$ cat config.mk
export PLATFORM = ihp-sg13g2
export DESIGN_NAME = core_ctrl_flat
export DESIGN_NICKNAME = d
export VERILOG_FILES = /design/src/rtl/core_ctrl_if.sv /design/src/rtl/core_ctrl.sv /design/src/flat_wrapper.sv
export SDC_FILE = /design/constraint.sdc
export NUM_CORES = 1
export LEC_CHECK = 0
export BUFFER_PORTS_ARGS = -buffer_cell sg13g2_buf_1
export CAP_MARGIN = 30
export CORE_AREA = 20 20 83 86
export DETAILED_ROUTE_END_ITERATION = 7
export DIE_AREA = 0 0 103 106
export PLACE_DENSITY_LB_ADDON = 0.3
export SYNTH_ARGS = -nofsm -noshare
export SYNTH_HDL_FRONTEND = slang
export SYNTH_SLANG_ARGS = --single-unit
$ cat constraint.sdc
create_clock -name clk -period 0.97 [get_ports clk]
set_input_delay 0.291 -clock clk [delete_from_list [all_inputs] [get_ports clk]]
set_output_delay 0.291 -clock clk [all_outputs]
set_load 0.02 [all_outputs]
$ cat src/rtl/core_ctrl_if.sv
// core_ctrl_if
//   Host-facing handshake and instruction bundle of the core sequencer.
//   master : host side   (drives start/in_valid, observes the rest)
//   slave  : core_ctrl   (drives in_ready/inst/busy/done)
//   start     host -> ctrl  begin a pass (sampled in IDLE only)
//   in_valid  host -> ctrl  mem_in word valid this cycle
//   in_ready  ctrl -> host  controller accepts a mem_in word
//   inst      ctrl -> core  20-bit core instruction word
//   busy      ctrl -> host  high whenever not IDLE
//   done      ctrl -> host  one-cycle pulse on the final write-back
interface core_ctrl_if;
  logic        start;
  logic        in_valid;
  logic        in_ready;
  logic [19:0] inst;
  logic        busy;
  logic        done;

  modport master (
    output start, in_valid,
    input  in_ready, inst, busy, done
  );

  modport slave (
    input  start, in_valid,
    output in_ready, inst, busy, done
  );
endinterface

$ cat src/rtl/core_ctrl.sv
// core_ctrl
//   Instruction sequencer for the single-core NPU datapath. One start runs a
//   full Q*K pass: stream Q and K words into their SRAMs, load K as kernel,
//   execute, drain the ofifo into psum memory, accumulate in the SFP, then
//   divide each psum row and write it back. done pulses on the last
//   write-back, when psum memory holds the normalized results.
// Ports
//   clk    rising-edge clock
//   reset  asynchronous, active-low; clears all state immediately
//   bus    core_ctrl_if.slave (start, in_valid, in_ready, inst, busy, done)
// Parameters
//   col        MAC columns (number of K words loaded as kernel)
//   rows       Q vectors per pass (1..16)
//   drain_cyc  idle cycles between last execute and the first ofifo read
module core_ctrl #(
  parameter int col       = 8,
  parameter int rows      = 8,
  parameter int drain_cyc = 16
) (
  input  logic         clk,
  input  logic         reset,
  core_ctrl_if.slave   bus
);

  // inst bit positions
  localparam int B_WR2PMEM = 19;
  localparam int B_DIV     = 18;
  localparam int B_ACC     = 17;
  localparam int B_OFIFO   = 16;
  localparam int B_EXEC    = 7;
  localparam int B_KLOAD   = 6;
  localparam int B_Q_RD    = 5;
  localparam int B_Q_WR    = 4;
  localparam int B_K_RD    = 3;
  localparam int B_K_WR    = 2;
  localparam int B_P_RD    = 1;
  localparam int B_P_WR    = 0;

  // The accumulate phase counts to rows inclusive, so the counter must hold
  // the largest of rows, col and drain_cyc.
  localparam int CMAX0 = (rows > col) ? rows : col;
  localparam int CMAX  = (CMAX0 > drain_cyc) ? CMAX0 : drain_cyc;
  localparam int CW    = $clog2(CMAX + 1);

  localparam logic [CW-1:0] ROWS_N     = CW'(rows);
  localparam logic [CW-1:0] ROWS_LAST  = CW'(rows - 1);
  localparam logic [CW-1:0] COL_LAST   = CW'(col - 1);
  localparam logic [CW-1:0] DRAIN_LAST = CW'(drain_cyc - 1);
  localparam logic [CW-1:0] CNT_ONE    = CW'(1);

  typedef enum logic [3:0] {
    IDLE, LOAD_Q, LOAD_K, KLOAD, KGAP, EXEC, DRAIN, OFRD, ACC,
    DV_RD, DV_DIV, DV_WB
  } state_t;

  state_t         state_reg, state_next;
  logic [CW-1:0]  cnt_reg, cnt_next;

  logic [19:0]    inst_next;
  logic           in_ready_next;
  logic           done_next;
  logic [3:0]     addr;

  assign addr = cnt_reg[3:0];

  always_ff @(posedge clk or negedge reset) begin
    if (!reset) begin
      state_reg <= IDLE;
      cnt_reg   <= '0;
    end else begin
      state_reg <= state_next;
      cnt_reg   <= cnt_next;
    end
  end

  always_comb begin
    state_next    = state_reg;
    cnt_next      = cnt_reg;
    inst_next     = '0;
    in_ready_next = 1'b0;
    done_next     = 1'b0;

    case (state_reg)
      IDLE: begin
        if (bus.start) begin
          state_next = LOAD_Q;
          cnt_next   = '0;
        end
      end

      // A beat is a cycle with in_valid; without it the address holds.
      LOAD_Q: begin
        in_ready_next     = 1'b1;
        inst_next[B_Q_WR] = bus.in_valid;
        inst_next[15:12]  = addr;
        if (bus.in_valid) begin
          if (cnt_reg == ROWS_LAST) begin
            state_next = LOAD_K;
            cnt_next   = '0;
          end else begin
            cnt_next = cnt_reg + CNT_ONE;
          end
        end
      end

      LOAD_K: begin
        in_ready_next     = 1'b1;
        inst_next[B_K_WR] = bus.in_valid;
        inst_next[15:12]  = addr;
        if (bus.in_valid) begin
          if (cnt_reg == COL_LAST) begin
            state_next = KLOAD;
            cnt_next   = '0;
          end else begin
            cnt_next = cnt_reg + CNT_ONE;
          end
        end
      end

      KLOAD: begin
        inst_next[B_K_RD]  = 1'b1;
        inst_next[B_KLOAD] = 1'b1;
        inst_next[15:12]   = addr;
        if (cnt_reg == COL_LAST) begin
          state_next = KGAP;
          cnt_next   = '0;
        end else begin
          cnt_next = cnt_reg + CNT_ONE;
        end
      end

      // The final kmem read lands one cycle after its address (SRAM latency),
      // so kload stays up one extra cycle with no read issued.
      KGAP: begin
        inst_next[B_KLOAD] = 1'b1;
        state_next         = EXEC;
        cnt_next           = '0;
      end

      EXEC: begin
        inst_next[B_Q_RD] = 1'b1;
        inst_next[B_EXEC] = 1'b1;
        inst_next[15:12]  = addr;
        if (cnt_reg == ROWS_LAST) begin
          state_next = DRAIN;
          cnt_next   = '0;
        end else begin
          cnt_next = cnt_reg + CNT_ONE;
        end
      end

      DRAIN: begin
        if (cnt_reg == DRAIN_LAST) begin
          state_next = OFRD;
          cnt_next   = '0;
        end else begin
          cnt_next = cnt_reg + CNT_ONE;
        end
      end

      // ofifo head is combinational, so pop and psum write share a cycle.
      OFRD: begin
        inst_next[B_OFIFO] = 1'b1;
        inst_next[B_P_WR]  = 1'b1;
        inst_next[11:8]    = addr;
        if (cnt_reg == ROWS_LAST) begin
          state_next = ACC;
          cnt_next   = '0;
        end else begin
          cnt_next = cnt_reg + CNT_ONE;
        end
      end

      // Read of row c overlaps accumulate of row c-1; one tail cycle
      // accumulates the last row with no read.
      ACC: begin
        if (cnt_reg < ROWS_N) begin
          inst_next[B_P_RD] = 1'b1;
          inst_next[11:8]   = addr;
        end
        if (cnt_reg != '0) begin
          inst_next[B_ACC] = 1'b1;
        end
        if (cnt_reg == ROWS_N) begin
          state_next = DV_RD;
          cnt_next   = '0;
        end else begin
          cnt_next = cnt_reg + CNT_ONE;
        end
      end

      // Divide is serialized per row: psum memory is single-port, so read,
      // divide and write-back each take their own cycle.
      DV_RD: begin
        inst_next[B_P_RD] = 1'b1;
        inst_next[11:8]   = addr;
        state_next        = DV_DIV;
      end

      DV_DIV: begin
        inst_next[B_DIV] = 1'b1;
        inst_next[11:8]  = addr;
        state_next       = DV_WB;
      end

      DV_WB: begin
        inst_next[B_WR2PMEM] = 1'b1;
        inst_next[B_P_WR]    = 1'b1;
        inst_next[11:8]      = addr;
        if (cnt_reg == ROWS_LAST) begin
          state_next = IDLE;
          cnt_next   = '0;
          done_next  = 1'b1;
        end else begin
          state_next = DV_RD;
          cnt_next   = cnt_reg + CNT_ONE;
        end
      end

      default: begin
        state_next = IDLE;
        cnt_next   = '0;
      end
    endcase
  end

  assign bus.inst     = inst_next;
  assign bus.in_ready = in_ready_next;
  assign bus.done     = done_next;
  assign bus.busy     = (state_reg != IDLE);

endmodule

$ cat src/flat_wrapper.sv
// flat-port wrapper written by rule: the top's interface ports become plain ports
module core_ctrl_flat 
#(
  parameter int col       = 8,
  parameter int rows      = 8,
  parameter int drain_cyc = 16
)
  (clk, reset, bus_start, bus_in_valid, bus_in_ready, bus_inst, bus_busy, bus_done);
  core_ctrl_if bus_i ();
  input  logic clk;
  input  logic reset;
  input wire logic [$bits(bus_i.start)-1:0] bus_start;
  input wire logic [$bits(bus_i.in_valid)-1:0] bus_in_valid;
  output wire logic [$bits(bus_i.in_ready)-1:0] bus_in_ready;
  output wire logic [$bits(bus_i.inst)-1:0] bus_inst;
  output wire logic [$bits(bus_i.busy)-1:0] bus_busy;
  output wire logic [$bits(bus_i.done)-1:0] bus_done;
  assign bus_i.start = bus_start;
  assign bus_i.in_valid = bus_in_valid;
  assign bus_in_ready = bus_i.in_ready;
  assign bus_inst = bus_i.inst;
  assign bus_busy = bus_i.busy;
  assign bus_done = bus_i.done;
  core_ctrl #(.col(col), .rows(rows), .drain_cyc(drain_cyc)) u_core (.clk(clk), .reset(reset), .bus(bus_i));
endmodule
# == Yosys cells after proc, flatten, opt, wreduce, memory -nomap -nowiden ==
# Cells that the tools add are included.
# totals
register_bits,9
latchBits,0
mem_bits_rw,0
romBits,0
input_bits,4
out_inout_bits,23
wordCells,79
mem_count,0
# op_classes
add_sub_neg,1
mul,0
n_div,0
n_lt_le_gt_ge,1
eq_ne,25
shift,0
n_mux,37
n_bitwise,1
reduce_logical,12
# op_table
operator,count
2-to-1 mux 4 bit,13
case mux 4 bit (12 select lines),1
case mux 5 bit (6 select lines),1
2-to-1 mux 5 bit,5
== test 4 x 3 -> 1 bit (second input constant),4
== test 4 bit (second input constant),4
inequality test 2 x 1 -> 1 bit (second input constant),8
2-to-1 mux 1 bit,15
OR reduction 4 bit,3
== test 5 x 4 -> 1 bit (second input constant),2
AND reduction 10 bit,1
== test 4 x 2 -> 1 bit (second input constant),2
case mux 4 bit (2 select lines),1
OR reduction 2 bit,4
inequality test 2 bit (second input constant),3
adder 5 x 1 -> 5 bit (second input constant),1
== test 5 x 3 -> 1 bit (second input constant),1
less-than comparator 5 x 4 -> 1 bit (second input constant),1
nonzero test 5 bit,1
== test 4 x 1 -> 1 bit (second input constant),1
logical NOT 4 bit,1
nonzero test 4 bit,1
AND reduction 3 bit,1
case mux 1 bit (2 select lines),1
inverter 1 bit,1

# == Longest topological paths before layout ==
# Gate-level depths: netlist of run 1.
# depth
depth_word,4
depth_mapped,7
mapped_depth_nobuf,5

# == Least setup slack after synthesis of run 1 ==
# Ideal clock, no wire load.
# synth_timing
path_type,reg2out
start,register u_core.state_reg[3]
end,output port bus_done
arrival_ns,0.855
required_time_ns,0.679
slack_ns,-0.176
path_stages_with_launch,5
path_buffers,2
cell_sequence,dfrbpq_1 > buf_16 > buf_1 > nand2b_1 > nor3_1
# synth_between
elab_chain_cells,2
# synth_rtl
element,line_no,text
from (decl),core_ctrl.sv:56,"state_t state_reg, state_next;"
from (signal assigned),core_ctrl.sv:71,state_reg <= state_next;
== test 4 bit,core_ctrl.sv:83,case (state_reg)
2-to-1 mux 1 bit,core_ctrl.sv:83,
to (decl),flat_wrapper.sv:17,output wire logic [$bits(bus_i.done)-1:0] bus_done;
# Every way passes these cells.

# == Final worst setup path of run 1 ==
# layout_timing
start,register u_core.state_reg[2]
end,output port bus_inst[6]
# layout_between
elab_chain_cells,3
elab_cells_between_ends,4
cone_classes,2 x eq/ne; 1 x mux; 1 x reduce/logical
# layout_rtl
element,line_no,text
== test 4 x 2 -> 1 bit or == test 4 x 3 -> 1 bit (tied branches),core_ctrl.sv:83,
OR reduction 2 bit (no line) *,n/a,
2-to-1 mux 1 bit *,core_ctrl.sv:83,
to (decl),flat_wrapper.sv:15,output wire logic [$bits(bus_i.inst)-1:0] bus_inst;
# Mark *: on every way between the ends. The rest lies on a longest branch, timed or not.

==> results.yml, run 1 <==
run_status:
  status: "finished with violations"
  violations: "setup timing"
sta:
  slew_headroom_pct: 91.6
  hold_violations: 0
  finalSetupTns_ns: -6.52
  drv_fanout: 0
  fmax_mhz: 801
  setup_violations: 32
  drv_slew: 0
  post-route-period-util_pct: 129
  tightest_slew_ns: 0.210
  whs_ns: 0.303
  setup_ws_ns: -0.278
  clock_skew_ns: 0.00621
  rsz0062_at_grt: "true"
  finalCriticalPeriod_ns: 1.25
floorplan:
  initial_core_util_pct: 42.5
  die_h_um: 106
  die_area_um2: 10900
  n_tap_cell: 0
  die_width_um: 103
  io-pin-count: 27
  fp-row-count: 16
  core_um2: 3770
synth:
  syn-num-nets: 134
  synth_area_leaders: "dfrbpq_1 27%, nor2_1 8.1%, o21ai_1 6.8%, nand2_1 6.3%, a21oi_1 6.2%"
  synthesis.area_um2: 1610
  yosysUniqueCellTypes: 30
  ys_warn_count: 1
  netlist.area_leader.share_pct: 27.5
  avgSynthCellArea_um2: 12.4
  yosysTopAreaCell: "dfrbpq_1"
  seq_area_frac_synth_pct: 27.5
  syn_inst: 130
  synth-seq-cells: 9
global_routing:
  grt_pass1_vias: 1233
  antenna_found_initial: 0
  grtUsageTotal_pct: 6.48
  grt_remaining_overflow: 0
  grt_max_degree: 9
  grt_pass1_wl_um: 7830
setup_path:
  cp.arrival_ns: 0.96
  crit_path_max_incr_delay_ns: 0.21
  cp-end-kind: "output pin"
  path_common_cell: "buf_8"
  cp_slowest_cell: "dfrbpq_2"
  crit_type: "reg -> out"
  critical_path_required_ns: 0.68
  cp_max_fo: 3
  crit_chain: "buf_8, buf_1, buf_8, nor2b_2, nand2_1, a21oi_1, buf_2"
  r2r_slack_ns: -0.23
  startpoint_type: "flip-flop"
drt:
  drt-metal2-wl_um: 2540
  viasPerCell: 6.22
  totalWireLength_um: 5670
  dr.pass1.iters: 4
  vias: 1356
  metal4_wirelength_um: 906
  drcViolationCount: 0
  postRouteAntennaNets: 0
  wl_per_cell_um: 26.0
  metal3WireLength_um: 2220
  drt_iter0_drc: 196
final_layout:
  fillers: 171
  largest_reg_flops: 5
  stdcell_count: 218
  nets: 223
  antennaDiodeCount: 0
  syn_to_final_growth_pct: 64.6
  drive_gt1_share_pct: 41.3
power_and_ir_drop:
  total_power_mw: 3.62
  leakage_nw: 97.4
  ir_worst_vdd_mv: 11.0
  powerDensity_nw_per_um2: 1370
cts:
  cts.htree.levels: 1
  clkLatencyLatePin_ns: 0.16
  cts_buffers: 3
  cts_hold_buf: 0
  cts_root_buffer: "buf_2"
  clkTransAtPathRegs_ns: 0.06
  cts_tree: "done"
  cts_sinks: 9
  cts_buffer_depth: 2
placed_design:
  hpwlAfterDp_um: 3540
  gp_congestion: 0.559
  io_buffer_count: 26
  dp_cells: 202
job:
  cap_violations: 0
hold_path:
  min_path_type: "in -> async"
[cell families after synthesis]
group                  Yosys count  share of synthesized area, %
buffers and inverters           15                          10.1
AO/OA/AOI/OAI                   33                          21.6
flip-flops                       9                          27.5
multiplexers                     1                          1.13
XOR/XNOR                         1                         0.904
AND/OR/NAND/NOR                 71                          38.9
[area by class of cell]
| class | count | area, µm² | area share, % |
|---|---|---|---|
| clock buffers | 3 | 27.2 | 1.03 |
| clock inverters | 1 | 5.44 | 0.206 |
| inverters | 7 | 43.5 | 1.65 |
| multi-input cells | 106 | 1120 | 42.3 |
| flip-flops and latches | 9 | 454 | 17.2 |
| repair buffers | 92 | 996 | 37.7 |
[layer usage]
layer	GRT usage, %	share of wire, %	vias to the layer above
Metal1	-	-	629
Metal2	17.7	45	601
Metal3	8.36	39	124
Metal4	1.56	16	2
Metal5	0	0.053	-
[where the power goes]
part / internal [mW] / switching, mW
registers: 0.737 / 0.128
logic: 1.27 / 1.35
clock network: 0.0644 / 0.0750
total: 2.07 / 1.55
[through the flow]
stage / utilization, % / area [µm²] / setup slack (ns)
floorplan: - / 1700 / -0.125
global placement: 58.0 / 2190 / -0.147
detailed placement: 58.0 / 2190 / -0.164
CTS: 66.5 / 2510 / -0.263
global route: 70.0 / 2640 / -0.339
finish: 70.0 / 2640 / -0.278
[cell usage after synthesis (all sizes together)]
library cell and instances:
dfrbpq 9, nor3 5, nand3 2, and2 10, or3 1, nor2b 6, o21ai 12, or2 2
xnor2 1, and4 1, and3 1, mux2 1, a221oi 6, nand4 1, nor2 19, nand2 16
a21o 4, a21oi 11, nor4 3, nand2b 4, inv 7, buf 8
[worst paths after layout]
path	end	from	cells after the start
min in group clk	u_core.cnt_reg[1]$_DFFE_PN0P_	u_core.cnt_reg[1]$_DFFE_PN0P_	2
min	u_core.state_reg[3]$_DFFE_PN0P_	reset	1
max	bus_inst[6]	u_core.state_reg[2]$_DFFE_PN0P_	7
min reg2reg	u_core.cnt_reg[1]$_DFFE_PN0P_	u_core.cnt_reg[1]$_DFFE_PN0P_	2
max in group asynchronous	u_core.cnt_reg[3]$_DFFE_PN0P_	reset	2
max reg2reg	u_core.cnt_reg[3]$_DFFE_PN0P_	u_core.state_reg[2]$_DFFE_PN0P_	9
[placed cells by master (no fill, tap or decap), drive strengths merged]
| cell | instances |
|---|---|
| buf | 95 |
| nor2 | 19 |
| nand2 | 16 |
| o21ai | 12 |
| a21oi | 11 |
| and2 | 10 |
| dfrbpq | 9 |
| inv | 8 |
| a221oi | 6 |
| nor2b | 6 |
| nor3 | 5 |
| nand2b | 4 |
| a21o | 4 |
| nor4 | 3 |
| nand3 | 2 |
| or2 | 2 |
| and3 | 1 |
| mux2 | 1 |
| nand4 | 1 |
| or3 | 1 |
| and4 | 1 |
| xnor2 | 1 |
[what timing repair did]
action | CTS | global route
setup buffers | 10 | 4
pin swaps | 12 | 10
endpoints found under the setup margin | 32 | 32
gates resized for setup | 47 | 15
cloned | 0 | 0
[worst max-delay path: cells and delay by family, from the launching register on]
kind	cells	cell delay, ns
buffers and inverters	4	0.36
DFF	1	0.21
and+or+nand+nor	2	0.12
AOI/OAI and AO/OA	1	0.09
Power figures use the tool's default switching activity.
==> run 2: changes to the inputs <==
--- a/config.mk
+++ b/config.mk
@@ -6,11 +6,12 @@
 export NUM_CORES = 1
 export LEC_CHECK = 0
 export BUFFER_PORTS_ARGS = -buffer_cell sg13g2_buf_1
-export CAP_MARGIN = 30
+export CAP_MARGIN = 20
 export CORE_AREA = 20 20 83 86
 export DETAILED_ROUTE_END_ITERATION = 7
 export DIE_AREA = 0 0 103 106
 export PLACE_DENSITY_LB_ADDON = 0.3
+export REMOVE_ABC_BUFFERS = 1
 export SYNTH_ARGS = -nofsm -noshare
 export SYNTH_HDL_FRONTEND = slang
 export SYNTH_SLANG_ARGS = --single-unit
==> run 2 against run 1 <==
Compared with the run above: clock-buffer cell count is the same; critical endpoint unchanged; the run still ends with setup timing unresolved; core utilization increased by 1.3 points; worst setup slack gained 0.015 ns.
==> results.yml, run 2 (synthesis results as in run 1) <==
final_layout:
  seq_area_um2: 452
  fillers: 199
  largest_reg_flops: 5
  nets: 232
  multiInputGateArea_um2: 1120
  drive_gt1_share_pct: 41.9
  antennaDiodeCount: 0
  syn_to_final_growth_pct: 67.7
  final_cell_mix: "52 x buf_1, 35 x buf_2, 14 x buf_8"
  final_common_cell: "buf_1"
cts:
  cts_tree: "done"
  cts_buffers: 3
  cts.htree.levels: 1
  cts_sinks: 9
  clkTransAtPathRegs_ns: 0.05
  clkLatencyLatePin_ns: 0.15
  cts_root_buffer: "buf_2"
  cts_buffer_depth: 2
  cts_hold_buf: 0
global_routing:
  grt_pass1_wl_um: 7390
  grt_pass1_vias: 1173
  grt_max_degree: 9
  antenna_found_initial: 0
  grtUsageTotal_pct: 6.09
  grt_remaining_overflow: 0
power_and_ir_drop:
  leakage_nw: 89.4
  total_power_mw: 3.59
  powerDensity_nw_per_um2: 1340
  p_int_mw: 2.11
  ir_worst_vdd_mv: 13.5
  seqPwrFrac_pct: 23.3
  power_frac_comb_pct: 72.8
  p_sw_mw: 1.48
  p_sw_share_pct: 41.2
  clockPowerShare_pct: 3.9
floorplan:
  n_tap_cell: 0
  initial_core_util_pct: 42.5
  die_area_um2: 10900
  io-pin-count: 27
  die_width_um: 103
  die_h_um: 106
  core_um2: 3770
  fp-row-count: 16
placed_design:
  dp_slack_ns: -0.169
  io_buffer_count: 26
  gp_congestion: 0.562
  hpwlAfterDp_um: 3480
setup_path:
  r2r_slack_ns: -0.24
  crit_family: "buffers and inverters"
  cp_max_fo: 5
  crit_path_max_incr_delay_ns: 0.24
  cp.arrival_ns: 0.94
  critical_path_required_ns: 0.68
  timing.rr.end: "u_core.cnt_reg[4]$_DFFE_PN0P_"
  path_buf_inv: 3
  startpoint_type: "flip-flop"
  cp-end-kind: "output pin"
  path_depth: 6
  crit_type: "reg -> out"
  cp-startpoint: "u_core.state_reg[1]$_DFFE_PN0P_"
  crit_chain: "buf_1, nor2b_2, buf_2, nand2_1, a21oi_2, buf_8"
  crit_path_end: "bus_inst[6]"
  reg2regPathDepth: 8
  r2r_start: "u_core.state_reg[1]$_DFFE_PN0P_"
  cp_slowest_cell: "dfrbpq_2"
drt:
  postRouteAntennaNets: 0
  vias: 1260
  totalWireLength_um: 4880
  viasPerCell: 5.55
  metal4_wirelength_um: 334
  drt_iter0_drc: 130
  metal3WireLength_um: 1870
  drcViolationCount: 0
  dr.pass1.iters: 4
  wl_per_cell_um: 21.5
  drt-metal2-wl_um: 2670
sta:
  finalCriticalPeriod_ns: 1.23
  drv_fanout: 0
  slew_headroom_pct: 89.0
  clock_skew_ns: 0.00122
  post-route-period-util_pct: 127
  rsz0062_at_grt: "true"
  hold_violations: 0
  setup_ws_ns: -0.263
  tightest_slew_ns: 0.276
  setup_violations: 29
  drv_slew: 0
  fmax_mhz: 811
run_status:
  status: "finished with violations"
  violations: "setup timing"
hold_path:
  min_path_type: "in -> async"
job:
  cap_violations: 0
==> run 2: worst min-delay path by stage <==
stage	from	end	slack, ns	cells after the start
after floorplan	u_core.cnt_reg[2]$_DFFE_PN0P_	u_core.cnt_reg[2]$_DFFE_PN0P_	0.31	2
after global placement	u_core.cnt_reg[4]$_DFFE_PN0P_	u_core.cnt_reg[4]$_DFFE_PN0P_	0.38	2
after detailed placement	u_core.cnt_reg[4]$_DFFE_PN0P_	u_core.cnt_reg[4]$_DFFE_PN0P_	0.39	2
after CTS	reset	u_core.cnt_reg[2]$_DFFE_PN0P_	0.30	1
after global routing	reset	u_core.cnt_reg[2]$_DFFE_PN0P_	0.29	1
final	reset	u_core.cnt_reg[2]$_DFFE_PN0P_	0.31	1
==> run 2: cell type report <==
type,instances,share of cell area (%)
clock buffers,3,1.01
multi-input cells,106,41.8
flip-flops and latches,9,16.8
clock inverters,1,0.202
repair buffers,101,38.7
inverters,7,1.55
==> run 2: power groups by stage <==
stage	Sequential, mW	Combinational, mW	Clock (mW)
after floorplan	0.888	0.956	0
after global placement	0.808	1.80	0
after detailed placement	0.813	1.84	0
after CTS	0.813	2.31	0.146
after global routing	0.853	2.81	0.158
final	0.838	2.62	0.141
==> run 2: through the flow <==
step / utilization [%] / hold WS [ns] / instances / setup TNS [ns] / cell area, µm²
after global placement: 56.1 / 0.382 / 201 / -2.82 / 2120
after global routing: 71.3 / 0.293 / 227 / -7.73 / 2690
after detailed placement: 56.1 / 0.386 / 201 / -3.31 / 2120
after CTS: 67.0 / 0.301 / 227 / -5.98 / 2530
after floorplan: - / 0.308 / 122 / -1.89 / 1480
final: 71.3 / 0.307 / 227 / -5.72 / 2690
==> run 2: repair_timing <==
item | 4_1_cts | 5_1_grt
setup endpoints to repair | 32 | 32
setup buffers | 25 | 5
pin swaps | 14 | 13
gates resized for setup | 54 | 34
==> run 2: routing by layer <==
| layer | up-vias | part of all wire, % | GRT usage, % |
|---|---|---|---|
| Metal1 | 649 | - | - |
| Metal2 | 553 | 55 | 17.7 |
| Metal3 | 58 | 38 | 7.87 |
| Metal4 | 0 | 6.9 | 0.322 |
| Metal5 | - | 0 | 0 |
==> run 3: changes to the inputs <==
==> constraint.sdc (replaced) <==
create_clock -name clk -period 1.55 [get_ports clk]
set_input_delay 0.465 -clock clk [delete_from_list [all_inputs] [get_ports clk]]
set_output_delay 0.465 -clock clk [all_outputs]
set_load 0.02 [all_outputs]
==> run 3 against run 2 <==
Compared with the run above: the flow now finishes without violations; core utilization down 23 points; sequential power down 36%; worst hold slack improved by 0.052 ns; register-to-register slack better by 0.48 ns; largest cell class unchanged; clock power decreased by 38%; design area fell by 32%; total power fell by 57%.
==> results.yml, run 3 (synthesis results as in run 1) <==
run_status:
  status: "complete, no violations"
setup_path:
  critical_path_required_ns: 1.08
  startpoint_type: "flip-flop"
  crit_chain: "inv_1, nor2_1, o21ai_1, nand2_1, and2_1, buf_1"
  cp.arrival_ns: 0.98
  r2r_slack_ns: 0.24
  path_buf_inv: 2
  crit_family: "simple AND/OR/NAND/NOR gates"
  path_depth: 6
  r2r_start: "u_core.state_reg[1]$_DFFE_PN0P_"
  crit_type: "reg -> out"
  cp_max_fo: 7
  timing.rr.end: "u_core.cnt_reg[1]$_DFFE_PN0P_"
  cp-end-kind: "output pin"
  cp_slowest_cell: "dfrbpq_2"
  reg2regPathDepth: 7
  crit_path_max_incr_delay_ns: 0.22
job:
  cap_violations: 0
drt:
  viasPerCell: 5.97
  dr.pass1.iters: 4
  totalWireLength_um: 3550
  vias: 985
  wl_per_cell_um: 21.5
  drt_iter0_drc: 119
  drcViolationCount: 0
  postRouteAntennaNets: 0
cts:
  clkLatencyLatePin_ns: 0.15
  cts_sinks: 9
  cts_buffers: 3
  cts_buffer_depth: 2
  clkTransAtPathRegs_ns: 0.05
  cts_tree: "done"
  cts_root_buffer: "buf_2"
  cts.htree.levels: 1
  cts_hold_buf: 0
power_and_ir_drop:
  ir_worst_vdd_mv: 8.15
  powerDensity_nw_per_um2: 856
  leakage_nw: 126
  total_power_mw: 1.56
floorplan:
  die_width_um: 103
  die_h_um: 106
  initial_core_util_pct: 42.5
  n_tap_cell: 0
  die_area_um2: 10900
  core_um2: 3770
  fp-row-count: 16
  io-pin-count: 27
global_routing:
  grt_pass1_wl_um: 5880
  use_metal4_pct: 0
  grt_use_metal3_pct: 7.47
  grt_remaining_overflow: 0
  use_metal2_pct: 12.2
  busiest_layer: "Metal2"
  grt_pass1_vias: 989
  grtUsageTotal_pct: 4.75
  grt_max_degree: 9
  antenna_found_initial: 0
final_layout:
  stdcell_area_um2: 1820
  drive_gt1_share_pct: 9.70
  final_cell_mix: "39 x buf_1, 16 x nor2_1, 13 x nand2_1"
  stdcell_count: 165
  fillers: 249
  nets: 170
  final_common_cell: "buf_1"
  largest_reg_flops: 5
  syn_to_final_growth_pct: 13.2
  antennaDiodeCount: 0
sta:
  fmax_mhz: 690
  drv_fanout: 0
  slew_headroom_pct: 88.3
  setup_violations: 0
  clock_skew_ns: 0.000717
  rsz0062_at_grt: "false"
  hold_violations: 0
  finalCriticalPeriod_ns: 1.45
  whs_ns: 0.359
  tightest_slew_ns: 0.292
  post-route-period-util_pct: 93.4
  drv_slew: 0
  finalSetupTns_ns: 0
placed_design:
  placed_area_um2: 1770
  hpwlAfterDp_um: 3000
  gp_congestion: 0.553
  io_buffer_count: 26
  dp_cells: 161
hold_path:
  min_to: "u_core.cnt_reg[2]$_DFFE_PN0P_"
  hold_depth: 2
  hp-start: "u_core.cnt_reg[2]$_DFFE_PN0P_"
  min_path_type: "reg -> reg"
==> run 3: how the worst max path moves through the flow <==
stage / startpoint / endpoint / slack (ns)
2_1_floorplan: u_core.state_reg[2]$_DFFE_PN0P_ / bus_inst[10] / 0.21
3_3_place_gp: bus_start / u_core.cnt_reg[4]$_DFFE_PN0P_ / 0.21
3_5_place_dp: bus_in_valid / bus_inst[2] / 0.19
4_1_cts: u_core.state_reg[1]$_DFFE_PN0P_ / bus_done / 0.03
5_1_grt: u_core.state_reg[1]$_DFFE_PN0P_ / bus_inst[10] / 0.01
6_report: u_core.state_reg[1]$_DFFE_PN0P_ / bus_inst[9] / 0.10
==> run 3: what timing repair did <==
item / CTS / global route
setup endpoints to repair: 0 / 10
gates resized for setup: 0 / 6
setup buffers: 0 / 0
==> run 3: metal layers <==
metal	routed length, µm	vias to the layer above
Metal3	1640	34
Metal2	1800	433
Metal4	112	0
Metal5	0	-
Metal1	-	518
==> run 3: where the power goes <==
| part | switching, mW | internal (mW) |
|---|---|---|
| Combinational | 0.584 | 0.348 |
| Sequential | 0.0866 | 0.450 |
| Clock | 0.0475 | 0.0403 |
| Total | 0.718 | 0.838 |
==> run 3: worst reg2reg max path, stage by stage (launching register included) <==
cell and delay [ns]:
dfrbpq_2 0.23, buf_1 0.14, buf_1 0.16, nor2b_2 0.15
a221oi_1 0.12, and2_1 0.14, nor4_1 0.16, a21o_1 0.11
==> run 3: through the flow <==
stage	util, %	setup WS, ns
after CTS	47.6	0.0333
after floorplan	-	0.209
final	48.2	0.102
after detailed placement	46.8	0.185
after global routing	48.2	0.0102
after global placement	46.8	0.212
==> run 3: final cells by class <==
| class | instances | area, µm² | area share [%] |
|---|---|---|---|
| clock buffer | 3 | 27.2 | 1.50 |
| clock inverter | 1 | 5.44 | 0.299 |
| inverter | 7 | 38.1 | 2.10 |
| multi-input combinational | 106 | 1020 | 56.1 |
| sequential | 9 | 445 | 24.5 |
| timing repair buffer | 39 | 283 | 15.6 |
